Note: the PDK is modified. The flow below ran on ASAP7 with modified .lib files, in which the cells' delays, pin capacitances and power were randomly rescaled. The results are therefore not those of the original ASAP7. The other PDK files (.lef, .gds, wire RC) are unchanged.

==> src/rtl/scie_fir_pkg.sv <==
// rtl/scie_fir_pkg.sv - SCIE instruction codes, FSM encoding and default sizes for the FIR sequencer
package scie_fir_pkg;

   localparam logic [31:0] INSN_LOAD = 32'd11;
   localparam logic [31:0] INSN_PUSH = 32'd43;
   localparam logic [31:0] INSN_READ = 32'd91;

   localparam int DEF_NTAPS  = 5;
   localparam int DEF_W      = 32;
   localparam int DEF_RD_LAT = 1;

   typedef enum logic [2:0] {
      ST_IDLE,
      ST_LOAD,
      ST_PUSH,
      ST_GAP,
      ST_READ,
      ST_WAIT
   } state_t;

endpackage

==> src/rtl/scie_fir_sequencer.sv <==
// rtl/scie_fir_sequencer.sv - drives SCIEPipelined load/push/read instructions from cfg and sample streams
module scie_fir_sequencer
   import scie_fir_pkg::*;
#(
   parameter int NTAPS  = DEF_NTAPS,
   parameter int W      = DEF_W,
   parameter int RD_LAT = DEF_RD_LAT
) (
   input  logic                   clock,
   input  logic                   reset,
   input  logic                   cfg_valid,
   output logic                   cfg_ready,
   input  logic [$clog2(NTAPS):0] cfg_idx,
   input  logic signed [W-1:0]    cfg_real,
   input  logic signed [W-1:0]    cfg_imag,
   output logic                   cfg_err,
   input  logic                   in_valid,
   output logic                   in_ready,
   input  logic signed [W-1:0]    in_real,
   input  logic signed [W-1:0]    in_imag,
   output logic                   out_valid,
   input  logic                   out_ready,
   output logic signed [W-1:0]    out_real,
   output logic signed [W-1:0]    out_imag,
   output logic [NTAPS-1:0]       coef_mask,
   output logic                   busy,
   output logic                   scie_valid,
   output logic [31:0]            scie_insn,
   output logic signed [W-1:0]    scie_rs1_real,
   output logic signed [W-1:0]    scie_rs1_imag,
   output logic [31:0]            scie_rs2,
   input  logic signed [W-1:0]    scie_rd_real,
   input  logic signed [W-1:0]    scie_rd_imag
);

   localparam int IDXW = $clog2(NTAPS) + 1;
   localparam int CNTW = (RD_LAT > 1) ? $clog2(RD_LAT) : 1;
   localparam logic [IDXW-1:0] NTAPS_IDX = IDXW'(NTAPS);
   localparam logic [CNTW-1:0] CNT_INIT  = CNTW'(RD_LAT - 1);

   state_t              state_q;
   logic [CNTW-1:0]     cnt_q;
   logic [NTAPS-1:0]    coef_mask_q;
   logic                cfg_err_q;
   logic                scie_valid_q;
   logic [31:0]         scie_insn_q;
   logic signed [W-1:0] scie_rs1_real_q;
   logic signed [W-1:0] scie_rs1_imag_q;
   logic [31:0]         scie_rs2_q;
   logic                out_valid_q;
   logic signed [W-1:0] out_real_q;
   logic signed [W-1:0] out_imag_q;

   logic idle;
   logic out_free;
   logic in_fire;

   assign idle     = (state_q == ST_IDLE);
   assign out_free = !out_valid_q || out_ready;
   assign in_fire  = in_valid && in_ready;

   // A sample is only taken once every tap is known and its result has somewhere to land.
   assign cfg_ready = idle;
   assign in_ready  = idle && (&coef_mask_q) && !cfg_valid && out_free;
   assign busy      = !idle;

   assign cfg_err       = cfg_err_q;
   assign coef_mask     = coef_mask_q;
   assign out_valid     = out_valid_q;
   assign out_real      = out_real_q;
   assign out_imag      = out_imag_q;
   assign scie_valid    = scie_valid_q;
   assign scie_insn     = scie_insn_q;
   assign scie_rs1_real = scie_rs1_real_q;
   assign scie_rs1_imag = scie_rs1_imag_q;
   assign scie_rs2      = scie_rs2_q;

   always_ff @(posedge clock or posedge reset) begin
      if (reset) begin
         state_q         <= ST_IDLE;
         cnt_q           <= '0;
         coef_mask_q     <= '0;
         cfg_err_q       <= 1'b0;
         scie_valid_q    <= 1'b0;
         scie_insn_q     <= '0;
         scie_rs1_real_q <= '0;
         scie_rs1_imag_q <= '0;
         scie_rs2_q      <= '0;
         out_valid_q     <= 1'b0;
         out_real_q      <= '0;
         out_imag_q      <= '0;
      end else begin
         // Instruction bus is zero unless a state below issues a word for the next cycle.
         cfg_err_q       <= 1'b0;
         scie_valid_q    <= 1'b0;
         scie_insn_q     <= '0;
         scie_rs1_real_q <= '0;
         scie_rs1_imag_q <= '0;
         scie_rs2_q      <= '0;

         if (out_valid_q && out_ready) begin
            out_valid_q <= 1'b0;
         end

         case (state_q)
            ST_IDLE: begin
               if (cfg_valid) begin
                  if (cfg_idx < NTAPS_IDX) begin
                     state_q         <= ST_LOAD;
                     scie_valid_q    <= 1'b1;
                     scie_insn_q     <= INSN_LOAD;
                     scie_rs1_real_q <= cfg_real;
                     scie_rs1_imag_q <= cfg_imag;
                     scie_rs2_q      <= 32'(cfg_idx);
                  end else begin
                     cfg_err_q <= 1'b1;
                  end
               end else if (in_fire) begin
                  state_q         <= ST_PUSH;
                  scie_valid_q    <= 1'b1;
                  scie_insn_q     <= INSN_PUSH;
                  scie_rs1_real_q <= in_real;
                  scie_rs1_imag_q <= in_imag;
               end
            end
            ST_LOAD: begin
               for (int i = 0; i < NTAPS; i++) begin
                  if (scie_rs2_q == 32'(i)) begin
                     coef_mask_q[i] <= 1'b1;
                  end
               end
               state_q <= ST_IDLE;
            end
            ST_PUSH: begin
               state_q <= ST_GAP;
            end
            ST_GAP: begin
               state_q      <= ST_READ;
               scie_valid_q <= 1'b1;
               scie_insn_q  <= INSN_READ;
            end
            ST_READ: begin
               state_q <= ST_WAIT;
               cnt_q   <= CNT_INIT;
            end
            ST_WAIT: begin
               if (cnt_q == '0) begin
                  out_real_q  <= scie_rd_real;
                  out_imag_q  <= scie_rd_imag;
                  out_valid_q <= 1'b1;
                  state_q     <= ST_IDLE;
               end else begin
                  cnt_q <= cnt_q - CNTW'(1);
               end
            end
            default: begin
               state_q <= ST_IDLE;
            end
         endcase
      end
   end

endmodule
==> config.mk <==
export PLATFORM = asap7
export DESIGN_NAME = scie_fir_sequencer
export DESIGN_NICKNAME = d
export VERILOG_FILES = /design/src/rtl/scie_fir_pkg.sv /design/src/rtl/scie_fir_sequencer.sv
export SDC_FILE = /design/constraint.sdc
export NUM_CORES = 1
export LEC_CHECK = 0
export ABC_AREA = 1
export BUFFER_PORTS_ARGS = -buffer_cell BUFx3_ASAP7_75t_R
export CORE_ASPECT_RATIO = 0.6
export CORE_MARGIN = 2
export CORE_UTILIZATION = 25
export CORNER = TC
export DETAILED_ROUTE_END_ITERATION = 6
export PLACE_DENSITY_LB_ADDON = 0.08
export SLEW_MARGIN = 20
export SYNTH_ARGS = -nofsm -noshare
export SYNTH_HDL_FRONTEND = slang
export SYNTH_SLANG_ARGS = --single-unit
export TC_NLDM_LIB_FILES = /design/modified/asap7sc7p5t_AO_RVT_TT_nldm_211120.lib /design/modified/asap7sc7p5t_INVBUF_RVT_TT_nldm_220122.lib /design/modified/asap7sc7p5t_OA_RVT_TT_nldm_211120.lib /design/modified/asap7sc7p5t_SIMPLE_RVT_TT_nldm_211120.lib /design/modified/asap7sc7p5t_SEQ_RVT_TT_nldm_220123.lib
==> constraint.sdc <==
# times in ps, capacitances in fF
create_clock -name clock -period 300 [get_ports clock]
set_input_delay 45 -clock clock [delete_from_list [all_inputs] [get_ports clock]]
set_output_delay 45 -clock clock [all_outputs]
set_load 0.5 [all_outputs]
==> asap7_excerpts/config.mk <==
# From asap7/config.mk (excerpt)
# The design's config.mk overrides what is set with ?=.
export DONT_USE_CELLS          = *x1p*_ASAP7* *xp*_ASAP7*
export DONT_USE_CELLS          += SDF* ICG*
export IO_PLACER_H             ?= M4
export IO_PLACER_V             ?= M5
export MIN_ROUTING_LAYER       ?= M2
export MIN_CLK_ROUTING_LAYER   ?= M4
export MAX_ROUTING_LAYER       ?= M7
==> asap7_excerpts/tech.lef <==
# From asap7/lef/asap7_tech_1x_201209.lef (excerpt)
LAYER M2
  TYPE ROUTING ;
  DIRECTION HORIZONTAL ;
  WIDTH 0.018 ;
  PITCH 0.045 0.036 ;
END M2
LAYER M3
  TYPE ROUTING ;
  DIRECTION VERTICAL ;
  PITCH 0.036 ;
  WIDTH 0.018 ;
END M3
LAYER M4
  TYPE ROUTING ;
  DIRECTION HORIZONTAL ;
  PITCH 0.048 ;
  WIDTH 0.024 ;
END M4
LAYER M5
  TYPE ROUTING ;
  DIRECTION VERTICAL ;
  PITCH 0.048 ;
  WIDTH 0.024 ;
END M5
LAYER M6
  TYPE ROUTING ;
  DIRECTION HORIZONTAL ;
  PITCH 0.064 ;
  WIDTH 0.032 ;
END M6
LAYER M7
  TYPE ROUTING ;
  DIRECTION VERTICAL ;
  PITCH 0.064 ;
  WIDTH 0.032 ;
  TYPE ROUTING ;
  DIRECTION VERTICAL ;
END M7
# From asap7/lef/asap7sc7p5t_28_R_1x_220121a.lef (excerpt)
SITE asap7sc7p5t
  CLASS CORE ;
  SIZE 0.054 BY 0.270 ;
END asap7sc7p5t
==> asap7_excerpts/setRC.tcl <==
# From asap7/setRC.tcl (excerpt)
# Resistance in kohm and capacitance in fF, per um of wire. Final timing uses extracted values instead.
set_layer_rc -layer M2 -resistance 4.62311E-02 -capacitance 1.84542E-01
set_layer_rc -layer M3 -resistance 3.63251E-02 -capacitance 1.53955E-01
set_layer_rc -layer M4 -resistance 2.03083E-02 -capacitance 1.89434E-01
set_layer_rc -layer M5 -resistance 1.93005E-02 -capacitance 1.71593E-01
set_layer_rc -layer M6 -resistance 1.18619E-02 -capacitance 1.76146E-01
set_layer_rc -layer M7 -resistance 1.25311E-02 -capacitance 1.47030E-01
set_wire_rc -signal -resistance 3.23151E-02 -capacitance 1.73323E-01
set_wire_rc -clock -resistance 5.13971E-02 -capacitance 1.44549E-01
==> asap7_excerpts/modified/cells.lib <==
/* modified .lib (not the original values) */
/* An excerpt, not the whole library; the values are the modified ones that the flow read. Cells:
   for some kinds of gate, the type with the most instances after synthesis of run 1. Some cells of
   the worst setup path after layout of run 1 are included. Some of that path's arcs have their
   delay table, with only the index points near the path's slews and loads. Further tables are
   examples, with their first few index points only. Units and nominal conditions, the same in each
   file, are given once. Other cells, attributes and tables are omitted. */
/* /design/modified/asap7sc7p5t_AO_RVT_TT_nldm_211120.lib (modified) */
library (asap7sc7p5t_AO_RVT_TT_nldm_211120) {
  delay_model : table_lookup;
  capacitive_load_unit (1,ff);
  leakage_power_unit : "1pW";
  time_unit : "1ps";
  voltage_unit : "1V";
  input_threshold_pct_fall : 50;
  input_threshold_pct_rise : 50;
  nom_voltage : 0.7;
  output_threshold_pct_fall : 50;
  output_threshold_pct_rise : 50;
  slew_lower_threshold_pct_fall : 10;
  slew_lower_threshold_pct_rise : 10;
  slew_upper_threshold_pct_fall : 90;
  slew_upper_threshold_pct_rise : 90;
  lu_table_template (delay_template_7x7_x1) {
    variable_1 : input_net_transition;
    variable_2 : total_output_net_capacitance;
  }
  power_lut_template (power_template_7x7_x1) {
    variable_1 : input_transition_time;
    variable_2 : total_output_net_capacitance;
  }
  cell (AOI21x1_ASAP7_75t_R) {
    area : 0.11664;
    leakage_power () {
      value : 76.1754;
    }
    pin (Y) {
      direction : output;
      function : "(!A1 * !B) + (!A2 * !B)";
      max_capacitance : 23.04;
      timing () {
        related_pin : "A1";
        timing_sense : negative_unate;
        timing_type : combinational;
        cell_rise (delay_template_7x7_x1) {
          index_1 ("5, 10");
          index_2 ("0.36, 0.72, 1.44");
          values ( \
            "4.85215, 5.75957, 7.50315", \
            "5.59279, 6.49159, 8.2456" \
          );
        }
      }
      internal_power () {
        related_pin : "B";
        when : "(!A1 * !A2)";
        rise_power (power_template_7x7_x1) {
          index_1 ("5, 10");
          index_2 ("0.36, 0.72");
          values ( \
            "0.337364, 0.342613", \
            "0.329723, 0.336252" \
          );
        }
      }
    }
    pin (A1) {
      direction : input;
      capacitance : 0.923392;
    }
    pin (A2) {
      direction : input;
      capacitance : 0.79953;
    }
    pin (B) {
      direction : input;
      capacitance : 0.941527;
    }
  }
}
/* /design/modified/asap7sc7p5t_INVBUF_RVT_TT_nldm_220122.lib (modified) */
library (asap7sc7p5t_INVBUF_RVT_TT_nldm_211120) {
  lu_table_template (delay_template_7x7_x1) {
    variable_1 : input_net_transition;
    variable_2 : total_output_net_capacitance;
  }
  cell (BUFx2_ASAP7_75t_R) {
    area : 0.0729;
    leakage_power () {
      value : 80.4913;
    }
    pin (Y) {
      direction : output;
      function : "A";
      max_capacitance : 92.16;
    }
    pin (A) {
      direction : input;
      capacitance : 0.496879;
    }
  }
  cell (BUFx3_ASAP7_75t_R) {
    area : 0.08748;
    pin (Y) {
      direction : output;
      function : "A";
      max_capacitance : 92.16;
      timing () {
        related_pin : "A";
        timing_sense : positive_unate;
        timing_type : combinational;
        cell_rise (delay_template_7x7_x1) {
          index_1 ("20, 40, 80");
          index_2 ("1.44, 2.88");
          values ( \
            "16.3194, 18.2165", \
            "20.5017, 22.4552", \
            "26.1466, 28.2065" \
          );
        }
      }
    }
    pin (A) {
      direction : input;
      capacitance : 0.585519;
    }
  }
  cell (INVx1_ASAP7_75t_R) {
    area : 0.04374;
    leakage_power () {
      value : 46.5545;
    }
    pin (Y) {
      direction : output;
      function : "!A";
      max_capacitance : 46.08;
    }
    pin (A) {
      direction : input;
      capacitance : 0.638526;
    }
  }
  cell (INVx3_ASAP7_75t_R) {
    area : 0.0729;
    pin (Y) {
      direction : output;
      function : "!A";
      max_capacitance : 92.16;
      timing () {
        related_pin : "A";
        timing_sense : negative_unate;
        timing_type : combinational;
        cell_rise (delay_template_7x7_x1) {
          index_1 ("10, 20, 40");
          index_2 ("23.04, 46.08");
          values ( \
            "25.3673, 46.6371", \
            "27.954, 49.2586", \
            "33.3419, 54.4556" \
          );
        }
      }
    }
    pin (A) {
      direction : input;
      capacitance : 1.81987;
    }
  }
}
/* /design/modified/asap7sc7p5t_SIMPLE_RVT_TT_nldm_211120.lib (modified) */
library (asap7sc7p5t_SIMPLE_RVT_TT_nldm_211120) {
  lu_table_template (delay_template_7x7_x1) {
    variable_1 : input_net_transition;
    variable_2 : total_output_net_capacitance;
  }
  power_lut_template (power_template_7x7_x1) {
    variable_1 : input_transition_time;
    variable_2 : total_output_net_capacitance;
  }
  cell (AND2x2_ASAP7_75t_R) {
    area : 0.08748;
    leakage_power () {
      value : 133.31;
    }
    pin (Y) {
      direction : output;
      function : "(A * B)";
      max_capacitance : 92.16;
      timing () {
        related_pin : "A";
        timing_sense : positive_unate;
        timing_type : combinational;
        cell_rise (delay_template_7x7_x1) {
          index_1 ("5, 10, 20");
          index_2 ("1.44, 2.88");
          values ( \
            "15.8935, 18.8242", \
            "16.8842, 19.8061", \
            "18.7724, 21.6893" \
          );
        }
      }
    }
    pin (A) {
      direction : input;
      capacitance : 0.381828;
    }
    pin (B) {
      direction : input;
      capacitance : 0.415794;
    }
  }
  cell (NAND2x1_ASAP7_75t_R) {
    area : 0.08748;
    leakage_power () {
      value : 104.008;
    }
    pin (Y) {
      direction : output;
      function : "(!A) + (!B)";
      max_capacitance : 46.08;
    }
    pin (A) {
      direction : input;
      capacitance : 0.742637;
    }
    pin (B) {
      direction : input;
      capacitance : 0.742748;
    }
  }
  cell (NAND2x2_ASAP7_75t_R) {
    area : 0.1458;
    pin (Y) {
      direction : output;
      function : "(!A) + (!B)";
      max_capacitance : 92.16;
      timing () {
        related_pin : "A";
        timing_sense : negative_unate;
        timing_type : combinational;
        cell_rise (delay_template_7x7_x1) {
          index_1 ("20, 40, 80");
          index_2 ("2.88, 5.76");
          values ( \
            "18.8769, 24.7813", \
            "25.5362, 32.407", \
            "35.0281, 44.2848" \
          );
        }
      }
    }
    pin (A) {
      direction : input;
      capacitance : 1.44154;
    }
    pin (B) {
      direction : input;
      capacitance : 1.52964;
    }
  }
  cell (NOR2x1_ASAP7_75t_R) {
    area : 0.08748;
    leakage_power () {
      value : 73.0359;
    }
    pin (Y) {
      direction : output;
      function : "(!A * !B)";
      max_capacitance : 46.08;
      internal_power () {
        related_pin : "B";
        rise_power (power_template_7x7_x1) {
          index_1 ("5, 10, 20");
          index_2 ("0.72, 1.44");
          values ( \
            "0.31019, 0.316269", \
            "0.300356, 0.30971", \
            "0.293604, 0.298588" \
          );
        }
      }
    }
    pin (A) {
      direction : input;
      capacitance : 0.781061;
    }
    pin (B) {
      direction : input;
      capacitance : 0.7934;
    }
  }
  cell (NOR2x2_ASAP7_75t_R) {
    area : 0.1458;
    pin (Y) {
      direction : output;
      function : "(!A * !B)";
      max_capacitance : 92.16;
      timing () {
        related_pin : "B";
        timing_sense : negative_unate;
        timing_type : combinational;
        cell_fall (delay_template_7x7_x1) {
          index_1 ("20, 40");
          index_2 ("1.44, 2.88, 5.76");
          values ( \
            "9.67912, 12.2549, 16.4136", \
            "12.6428, 16.188, 21.6011" \
          );
        }
      }
    }
    pin (A) {
      direction : input;
      capacitance : 1.50602;
    }
    pin (B) {
      direction : input;
      capacitance : 1.59965;
    }
  }
  cell (OR3x1_ASAP7_75t_R) {
    area : 0.08748;
    leakage_power () {
      value : 73.102;
    }
    pin (Y) {
      direction : output;
      function : "(A) + (B) + (C)";
      max_capacitance : 46.08;
      timing () {
        related_pin : "A";
        timing_sense : positive_unate;
        timing_type : combinational;
        cell_rise (delay_template_7x7_x1) {
          index_1 ("5, 10, 20");
          index_2 ("0.72, 1.44");
          values ( \
            "9.44634, 11.6191", \
            "10.6361, 12.8048", \
            "12.6773, 14.8513" \
          );
        }
      }
    }
    pin (A) {
      direction : input;
      capacitance : 0.467292;
    }
    pin (B) {
      direction : input;
      capacitance : 0.436919;
    }
    pin (C) {
      direction : input;
      capacitance : 0.437145;
    }
  }
  cell (TIEHIx1_ASAP7_75t_R) {
    area : 0.04374;
    leakage_power () {
      value : 0.94698;
    }
    pin (H) {
      direction : output;
      function : "1";
    }
  }
}
/* /design/modified/asap7sc7p5t_SEQ_RVT_TT_nldm_220123.lib (modified) */
library (asap7sc7p5t_SEQ_RVT_TT_nldm_220123) {
  lu_table_template (delay_template_7x7) {
    variable_1 : input_net_transition;
    variable_2 : total_output_net_capacitance;
  }
  power_lut_template (passive_power_template_7x1) {
    variable_1 : input_transition_time;
  }
  cell (DFFASRHQNx1_ASAP7_75t_R) {
    area : 0.37908;
    leakage_power () {
      value : 199.103;
    }
    pin (QN) {
      direction : output;
      function : "IQN";
      max_capacitance : 46.08;
      timing () {
        related_pin : "CLK";
        timing_sense : non_unate;
        timing_type : rising_edge;
        cell_fall (delay_template_7x7) {
          index_1 ("5, 10");
          index_2 ("2.88, 5.76");
          values ( \
            "45.7069, 54.8388", \
            "46.8829, 56.0147" \
          );
        }
      }
    }
    pin (CLK) {
      direction : input;
      capacitance : 0.402722;
      internal_power () {
        when : "(!D * !RESETN * !SETN * !QN)";
        rise_power (passive_power_template_7x1) {
          index_1 ("5, 10");
          values ( \
            "0.285705, 0.282596" \
          );
        }
      }
    }
    pin (D) {
      direction : input;
      capacitance : 0.488661;
    }
    pin (RESETN) {
      direction : input;
      capacitance : 0.643617;
    }
    pin (SETN) {
      direction : input;
      capacitance : 0.939122;
    }
    ff (IQN,IQNN) {
      clear : "!SETN";
      clocked_on : "CLK";
      next_state : "!D";
      preset : "!RESETN";
    }
  }
}
(results with the modified .lib)
== The excerpt's cells in the synthesized netlist of run 1 ==
{| class="wikitable"
|+ Cells by type
! cell type !! count !! total area (sq um)
|-
| INVx1 || 154 || 6.736
|-
| DFFASRHQNx1 || 144 || 54.588
|-
| NOR2x1 || 88 || 7.698
|-
| BUFx2 || 78 || 5.686
|-
| AOI21x1 || 69 || 8.048
|-
| AND2x2 || 64 || 5.599
|-
| NOR2x2 || 51 || 7.436
|-
| BUFx3 || 5 || 0.437
|-
| NAND2x1 || 3 || 0.262
|-
| OR3x1 || 3 || 0.262
|-
| INVx3 || 2 || 0.146
|-
| NAND2x2 || 1 || 0.146
|-
| TIEHIx1 || 1 || 0.044
|-
| types not in the excerpt (13) || 96 || 10.483
|-
| total || 759 || 107.571
|}

== Cell delays on the worst setup path of the routed design of run 1 ==
With extracted wires. A load is pins plus wire; the timer also models wire resistance, so a delay can differ from the table's value at that load.

* Path type: register to output
* Clock arrival at the launching flip-flop: 60.4 ps

{| class="wikitable"
|+ Arcs
! cell type !! pins !! edge in and out !! input wire delay (ps) !! input slew (ps) !! fanout !! output load (fF) !! cell delay (ps)
|-
| DFFASRHQNx1 || CLK -> QN || rise -> fall || 0.0 || 9.7 || 5 || 3.72 || 49.3
|-
| NAND2x2 || A -> Y || fall -> rise || 0.4 || 30.7 || 4 || 5.68 || 28.6
|-
| NOR2x2 || B -> Y || rise -> fall || 0.3 || 35.4 || 3 || 3.54 || 16.4
|-
| INVx3 || A -> Y || fall -> rise || 0.1 || 19.1 || 20 || 28.94 || 26.1
|-
| BUFx3 || A -> Y || rise -> rise || 8.2 || 72.4 || 1 || 0.91 || 24.3
|}

* Arrival time: 214.1 ps
* Data required time: 255.0 ps
* Setup slack: 40.9 ps

(results with the modified .lib)
==> results of run 1 <==
[power groups by stage]
stage               sequential [W]  clock, W  combinational, W
finish                    0.000831  0.000795           0.00101
floorplan                 0.000828         0          0.000599
CTS                       0.000834  0.000811           0.00104
detailed placement        0.000840         0          0.000996
global route              0.000842  0.000831           0.00108
global placement          0.000840         0          0.000999
[tightest hold or removal path: cells and delay by family]
| kind | cells | cell delay (ps) |
|---|---|---|
| buffers and inverters | 1 | 11 |
| and+or+nand+nor | 2 | 20 |
| AOI/OAI and AO/OA | 1 | 4 |
[kinds of logic after synthesis]
logic type | share of synthesized area, %
buffers and inverters | 14.3
and+or+nand+nor | 21.5
DFF | 50.7
AOI/OAI and AO/OA | 13.4
other | 0.0813
[synth_stat cells (all sizes together)]
| cell type | number |
|---|---|
| TIELO | 1 |
| NOR3 | 3 |
| OR4 | 2 |
| DFFASRHQN | 144 |
| INV | 157 |
| BUF | 95 |
| NOR2 | 139 |
| NAND3 | 1 |
| AOI21 | 69 |
| AOI211 | 2 |
| TIEHI | 1 |
| AO31 | 1 |
| AND3 | 7 |
| AND2 | 64 |
| NAND2 | 4 |
| OR3 | 3 |
| AO21 | 66 |
[stage by stage]
step	area (µm²)	total power [W]	hold WS (ps)
after floorplan	116	0.00143	40.0
after global placement	145	0.00184	42.5
after detailed placement	145	0.00184	41.2
after CTS	162	0.00268	4.42
after global routing	162	0.00275	4.92
final	162	0.00264	8.26
[cells in the final DEF (no fill, tap or decap), types with 4 or more instances in the layout]
cell type,count
BUFx16f,18
NOR2x2,51
BUFx3,365
AND3x1,7
INVx1,153
INVx3,4
NOR2x1,88
TIEHIx1,144
DFFASRHQNx1,144
AND2x2,64
INVx4,4
AOI21x1,69
AO21x1,66
TIELOx1,55
BUFx6f,4
BUFx2,136
INVx5,5
[metal layers]
layer	vias up	wire, µm	track usage [%]
M1	3243	-	-
M2	4298	1110	12.0
M3	531	1570	12.7
M4	357	276	3.28
M5	0	480	5.10
M6	0	0	0
M7	-	0	0
[repair_timing]
action | 4_1_cts | 5_1_grt
hold endpoints to repair | 134 | 0
setup endpoints to repair | 0 | 0
hold buffers | 135 | 0
[flip-flops by register name (all words and copies together), names as in the netlist]
name,flops
scie_rs2,3
state_q,3
coef_mask,5
out_valid,1
cfg_err,1
scie_rs1_real,32
out_imag,32
out_real,32
scie_insn,3
scie_rs1_imag,32
[worst min-delay path by stage]
stage,cells past startpoint,endpoint,slack [ps]
3_5_place_dp,1,coef_mask[0],41
4_1_cts,4,scie_rs1_real[10],4
2_1_floorplan,1,coef_mask[0],40
3_3_place_gp,1,coef_mask[0],43
5_1_grt,4,scie_rs1_real[4],5
6_report,4,scie_rs1_real[10],8
[cell type report]
type	count	area, µm²	area share, %
clock inverters	10	0.933	0.577
multi-input cells	361	37.5	23.2
tie cells	199	8.70	5.38
repair buffers	504	42.4	26.2
inverters	157	6.97	4.31
flip-flops and latches	144	54.6	33.8
clock buffers	22	6.37	3.94
well taps	146	4.26	2.63
==> results.json, run 1 <==
{
  "clk_pin_slew_ps": 12,
  "crit_chain": "NAND2x2 -> NOR2x2 -> INVx3 -> BUFx3",
  "leakage_nw": 87.5,
  "final_nets": 1585,
  "slowest_stage": "DFFASRHQNx1",
  "finish.utilization_pct": 38.7,
  "p_sw_share_pct": 29.1,
  "fin_tns_setup_ps": 0,
  "intPower_w": 0.00187,
  "fin_cells": 1543,
  "p_comb_share_pct": 38.4,
  "yosysWarnings": 1,
  "min_period_over_period_pct": 86.4,
  "place_congestion": 0.540,
  "max_stage_delay_ps": 49,
  "h-tree-depth": 4,
  "numCtsBuffers": 17,
  "rr_worst_depth": 7,
  "final-max-slew-violation-count": 0,
  "setup_viol": 0,
  "io_pins": 404,
  "dpl.cell_count": 1376,
  "r2r_start": "state_q[1]",
  "fill_cells": 2260,
  "grt_overflow": 0,
  "dp_hpwl_um": 2790,
  "yosysTopAreaCell": "DFFASRHQNx1",
  "skew_ps": 6.52,
  "num_vias": 8429,
  "postCtsSetupRepairBufs": 0,
  "fin_ws_ps": 40.9,
  "path_max_fanout": 20,
  "root_buffer": "BUFx8",
  "p_seq_share_pct": 31.5,
  "ctsResizeCount": 0,
  "synth.area.top_cells": "DFFASRHQNx1, AOI21x1, NOR2x1",
  "drt_wl_total_um": 3440,
  "routedWlPerCell_um": 2.23,
  "relSlewSlack_pct": 44.9,
  "viasPerCell": 5.46,
  "dieArea_um2": 618,
  "die_w_um": 30.8,
  "cts_tree": "done",
  "dieHeight_um": 20.1,
  "drive_gt1_share_pct": 47.2,
  "clock_sinks": 144,
  "diodes": 0,
  "initial_utilization_pct": 25.8,
  "path_buf_inv": 2,
  "clk_latency_ps": 62,
  "port_buffers": 348,
  "worstHoldStart": "cfg_real[10]",
  "synthCells": 759,
  "dr.pass1.iters": 4,
  "peakVddDrop_mv": 5.18,
  "clockPowerShare_pct": 30.1,
  "area_delta_synth_final_pct": 50.3,
  "syn_area_um2": 108,
  "critPathTopFamily": "buffers and inverters",
  "outcome": "finished, final reports clean",
  "grt_pass1_wl_um": 5030,
  "drc_errors": 0,
  "critPathCapture": "busy",
  "worstSetupStartpoint": "state_q[0]",
  "synth_cell_types": 26,
  "worst_slew_pin_slew_ps": 176,
  "crit_cells": 4,
  "hold_viol_final": 0,
  "coreArea_um2": 418,
  "syn-mean-instance-area_um2": 0.142,
  "grt_use_total_pct": 6.68,
  "start_kind": "flop",
  "p_per_area_nw_per_um2": 16300,
  "grt_max_degree": 65,
  "first_iter_violations": 143,
  "crit_type": "reg2out",
  "ys_seq_area_share_pct": 50.7,
  "clock_path_buffers": 2,
  "crit_arrival_ps": 214,
  "grt_pass1_vias": 8135,
  "cp.required_ps": 255,
  "min_path_type": "in2reg",
  "drv_cap": 0,
  "r2r-end": "scie_rs1_real[13]",
  "ant_nets": 0,
  "synth_top_area_share_pct": 50.7,
  "fmax_mhz": 3860,
  "num_rows": 58,
  "critPathCaptureType": "output pin",
  "dp_slack_ps": 89.2,
  "yosys_register_bits": 144,
  "p_sw_w": 0.000767,
  "worst-r2r-setup-slack_ps": 87,
  "period_minus_slack_ps": 259,
  "grt_setup_unrepaired": "false"
}
(Power assumes the default switching activity.)
==> run 2: changes to the inputs <==
--- a/config.mk
+++ b/config.mk
@@ -7,7 +7,7 @@
 export LEC_CHECK = 0
 export ABC_AREA = 1
 export BUFFER_PORTS_ARGS = -buffer_cell BUFx3_ASAP7_75t_R
-export CORE_ASPECT_RATIO = 0.6
+export CORE_ASPECT_RATIO = 0.75
 export CORE_MARGIN = 2
 export CORE_UTILIZATION = 25
 export CORNER = TC
(results with the modified .lib)
==> run 2 against run 1 <==
Critical path depth is the same; die area shrank 0.60%; non-clock buffer count grew 2; register-to-register slack gained 8 ps; hold slack gained 1.8 ps; worst setup slack lost 3.6 ps; total power grew 0.13%; clock power shrank 2%; sequential power is essentially flat; highest routed layer is now M6.
==> results.json, run 2 (synthesis results as in run 1) <==
{
  "crit_type": "reg2out",
  "final_area_um2": 162,
  "port_buffers": 348,
  "postPlaceCellArea_um2": 145,
  "grt_overflow": 0,
  "grt_setup_unrepaired": "false",
  "path_max_fanout": 25,
  "final_cell_mix": "BUFx3, INVx1, DFFASRHQNx1, TIEHIx1, BUFx2",
  "diodes": 0,
  "drive_gt1_share_pct": 47.2,
  "grt_use_total_pct": 6.87,
  "layout_commonest_cell": "BUFx3",
  "dieHeight_um": 22.0,
  "cts_tree": "done",
  "hold_slack_ps": 10.0,
  "initial_utilization_pct": 25.7,
  "postCtsSetupRepairBufs": 0,
  "worst_slew_pin_slew_ps": 178,
  "viasPerCell": 5.56,
  "root_buffer": "BUFx8",
  "grt_pass1_wl_um": 5130,
  "grt_pass1_vias": 8318,
  "drt_wl_total_um": 3500,
  "routedWlPerCell_um": 2.29,
  "min_path_type": "in2reg",
  "crit_arrival_ps": 218,
  "p_per_area_nw_per_um2": 16400,
  "final-max-slew-violation-count": 0,
  "peakVddDrop_mv": 5.23,
  "m4WireLength_um": 374,
  "wirelength_m2_um": 1250,
  "clock_sinks": 144,
  "m4_usage_pct": 4.08,
  "drc_errors": 0,
  "place_congestion": 0.546,
  "die_w_um": 28.0,
  "outcome": "finished, final reports clean",
  "io_pins": 404,
  "numCtsBuffers": 17,
  "busiest_layer": "M2",
  "ant_nets": 0,
  "relSlewSlack_pct": 44.3,
  "skew_ps": 5.35,
  "h-tree-depth": 4,
  "drv_cap": 0,
  "coreArea_um2": 419,
  "dr.pass1.iters": 4,
  "leakage_nw": 88.0,
  "num_rows": 65,
  "start_kind": "flop",
  "min_period_over_period_pct": 87.6,
  "fin_cells": 1528,
  "fmax_mhz": 3810,
  "m2_usage_pct": 13.4,
  "period_minus_slack_ps": 263,
  "grt_max_degree": 65,
  "final_nets": 1587,
  "clk_pin_slew_ps": 11,
  "use_m3_pct": 12.3,
  "area_delta_synth_final_pct": 50.1,
  "clk_latency_ps": 61,
  "first_iter_violations": 142,
  "num_vias": 8497,
  "dr_wl_m3_um": 1490,
  "fin_tns_setup_ps": 0,
  "dieArea_um2": 614,
  "critPathCaptureType": "output pin",
  "setup_viol": 0,
  "clock_path_buffers": 2,
  "dpl.cell_count": 1362,
  "hold_viol_final": 0,
  "dp_hpwl_um": 2870,
  "cp.required_ps": 255
}
[run 2: cell types whose count changed in the layout (fill, tap and decap cells not counted), sizes merged]
cell / previous run / this run
BUF: 526 / 527
[run 2: final cells by class]
cell class	count	area, µm²
fillers	2170	257
flip-flops and latches	144	54.6
repair buffers	506	42.8
multi-input cells	361	37.5
tie cells	199	8.70
inverters	157	6.97
clock buffers	21	6.34
well taps	130	3.79
clock inverters	10	0.773
[run 2: power by group]
part | total, W | switching, W | internal, W
logic | 0.00103 | 0.000406 | 0.000623
registers | 0.000833 | 0.000103 | 0.000730
clock network | 0.000781 | 0.000253 | 0.000528
[run 2: worst paths after layout]
path	from	endpoint	slack, ps	cells after the start
min reg2reg	scie_rs2[2]	coef_mask[0]	42	1
min	scie_rd_imag[4]	out_imag[4]	10	3
max	state_q[0]	busy	37	4
max in group asynchronous	reset	scie_rs1_real[24]	183	3
min in group asynchronous	reset	out_imag[19]	10	2
max reg2reg	state_q[2]	out_imag[22]	95	5
[run 2: through the flow]
| stage | util (%) | total power [W] | setup slack, ps |
|---|---|---|---|
| floorplan | - | 0.00143 | 16.4 |
| CTS | 38.6 | 0.00268 | 30.3 |
| global route | 38.6 | 0.00275 | 24.6 |
| detailed placement | 34.5 | 0.00185 | 96.7 |
| global placement | 34.5 | 0.00185 | 101 |
| finish | 38.6 | 0.00264 | 37.3 |
[run 2: routing by layer]
layer	share of wire, %	vias up
M5	11	6
M1	-	3245
M4	11	315
M2	36	4363
M7	0	-
M6	0.11	0
M3	43	568
[run 2: what timing repair did]
item / CTS / global route
setup endpoints to repair: 0 / 0
resized for setup: 0 / 0
hold buffers: 135 / 0
hold endpoints to repair: 134 / 0
[run 2: worst max-delay path, stage by stage (launching register included)]
cell and delay (ps):
DFFASRHQNx1 49, NAND2x2 28, NOR2x2 17, INVx3 29, BUFx3 26
==> run 3: changes to the inputs <==
--- a/config.mk
+++ b/config.mk
@@ -7,8 +7,10 @@
 export LEC_CHECK = 0
 export ABC_AREA = 1
 export BUFFER_PORTS_ARGS = -buffer_cell BUFx3_ASAP7_75t_R
+export CELL_PAD_IN_SITES_DETAIL_PLACEMENT = 1
+export CELL_PAD_IN_SITES_GLOBAL_PLACEMENT = 1
 export CORE_ASPECT_RATIO = 0.75
-export CORE_MARGIN = 2
+export CORE_MARGIN = 1.5
 export CORE_UTILIZATION = 25
 export CORNER = TC
 export DETAILED_ROUTE_END_ITERATION = 6
(results with the modified .lib)
==> run 3 against run 2 <==
Count of clock-buffer cells in the layout did not move; routed wire length fell by 3.6%; clock power barely moved; global-route usage rose by 0.35 points; combinational power barely moved; clock skew fell by 0.46 ps; critical path type unchanged.
==> results.json, run 3 (synthesis results as in run 1) <==
{
  "grt_max_degree": 66,
  "h-tree-depth": 4,
  "worst_slew_pin_slew_ps": 140,
  "min_path_type": "in2reg",
  "final_cell_mix": "BUFx3, INVx1, DFFASRHQNx1, TIEHIx1, BUFx2",
  "fin_tns_setup_ps": 0,
  "dieHeight_um": 21.0,
  "leakage_nw": 86.8,
  "r2r_start": "state_q[0]",
  "num_rows": 66,
  "worst-r2r-setup-slack_ps": 86,
  "dieArea_um2": 565,
  "area_delta_synth_final_pct": 49.3,
  "cp.required_ps": 255,
  "numCtsBuffers": 17,
  "skew_ps": 4.89,
  "postCtsSetupRepairBufs": 0,
  "die_w_um": 27.0,
  "critPathCapture": "busy",
  "grt_pass1_wl_um": 4960,
  "peakVddDrop_mv": 5.75,
  "setup_viol": 0,
  "min_period_over_period_pct": 88.3,
  "path_max_fanout": 25,
  "p_sw_w": 0.000757,
  "ant_nets": 0,
  "drv_cap": 0,
  "grt_setup_unrepaired": "false",
  "period_minus_slack_ps": 265,
  "m4WireLength_um": 424,
  "fmax_mhz": 3770,
  "r2r-end": "scie_rs1_real[31]",
  "place_congestion": 0.549,
  "clock_sinks": 144,
  "first_iter_violations": 99,
  "grt_pass1_vias": 8389,
  "root_buffer": "BUFx8",
  "drt_wl_total_um": 3380,
  "rr_worst_depth": 5,
  "start_kind": "flop",
  "final_nets": 1578,
  "crit_arrival_ps": 220,
  "dr_wl_m3_um": 1410,
  "layout_commonest_cell": "BUFx3",
  "finish.utilization_pct": 37.7,
  "seq_area_um2": 54.6,
  "drive_gt1_share_pct": 46.9,
  "p_seq_share_pct": 31.7,
  "grt_overflow": 0,
  "cts_tree": "done",
  "cts_hold_repair.buffers": 135,
  "drc_errors": 0,
  "final-max-slew-violation-count": 0,
  "intPower_w": 0.00187,
  "diodes": 0,
  "p_sw_share_pct": 28.8,
  "viasPerCell": 5.52,
  "grt_use_total_pct": 7.22,
  "ctsResizeCount": 0,
  "hold_viol_final": 0,
  "dp_hpwl_um": 2650,
  "coreArea_um2": 426,
  "p_comb_share_pct": 38.6,
  "clk_latency_ps": 60,
  "clock_path_buffers": 2,
  "clk_pin_slew_ps": 11,
  "fill_cells": 2711,
  "crit_type": "reg2out",
  "p_per_area_nw_per_um2": 16300,
  "dr.pass1.iters": 3,
  "initial_utilization_pct": 25.2,
  "clockPowerShare_pct": 29.7,
  "wirelength_m2_um": 1200,
  "outcome": "finished, final reports clean",
  "relSlewSlack_pct": 56.4,
  "num_vias": 8402,
  "worstSetupStartpoint": "state_q[0]",
  "io_pins": 404,
  "port_buffers": 348,
  "routedWlPerCell_um": 2.22,
  "critPathCaptureType": "output pin",
  "multi_input_area_um2": 37.5
}
[run 3: worst min path at each step]
stage | depth (start not counted) | slack (ps) | from | end
final | 3 | 10 | scie_rd_imag[29] | out_imag[29]
after CTS | 4 | 6 | cfg_real[8] | scie_rs1_real[8]
after detailed placement | 1 | 41 | scie_rs2[2] | coef_mask[0]
after global routing | 4 | 6 | cfg_real[8] | scie_rs1_real[8]
after floorplan | 1 | 40 | scie_rs2[2] | coef_mask[0]
after global placement | 1 | 41 | scie_rs2[2] | coef_mask[0]
[run 3: final cells by class]
| class | instances | share of cell area, % |
|---|---|---|
| Sequential cell | 144 | 34.0 |
| Timing Repair Buffer | 497 | 26.1 |
| Clock buffer | 21 | 3.95 |
| Tap cell | 132 | 2.40 |
| Tie cell | 199 | 5.42 |
| Clock inverter | 10 | 0.481 |
| Multi-Input combinational cell | 361 | 23.4 |
| Inverter | 157 | 4.34 |
[run 3: metrics by stage]
step	cell area (µm²)	instances	setup slack, ps	hold slack [ps]	total power, W
finish	161	1521	35.1	9.74	0.00262
CTS	161	1521	27.8	6.48	0.00266
global placement	144	1355	89.6	41.1	0.00183
global route	161	1521	21.5	6.46	0.00273
detailed placement	144	1355	91.4	41.3	0.00183
floorplan	116	956	16.4	40.0	0.00143
[run 3: critical path, cell delays in order (launching register included)]
cell         delay (ps)
DFFASRHQNx1          50
NAND2x2              29
NOR2x2               17
INVx3                36
BUFx3                25
[run 3: power groups by stage]
stage	clock network, W	registers [W]	logic [W]
after floorplan	0	0.000828	0.000599
after global placement	0	0.000838	0.000993
after detailed placement	0	0.000840	0.000992
after CTS	0.000796	0.000833	0.00103
after global routing	0.000813	0.000842	0.00108
final	0.000780	0.000831	0.00101
[run 3: metal layers]
layer	global-route usage (%)	up-vias	share of wire (%)
M1	-	3227	-
M7	0	-	0
M4	5.13	293	13
M5	3.88	4	10
M2	14.3	4347	36
M6	0	0	0
M3	12.7	531	42
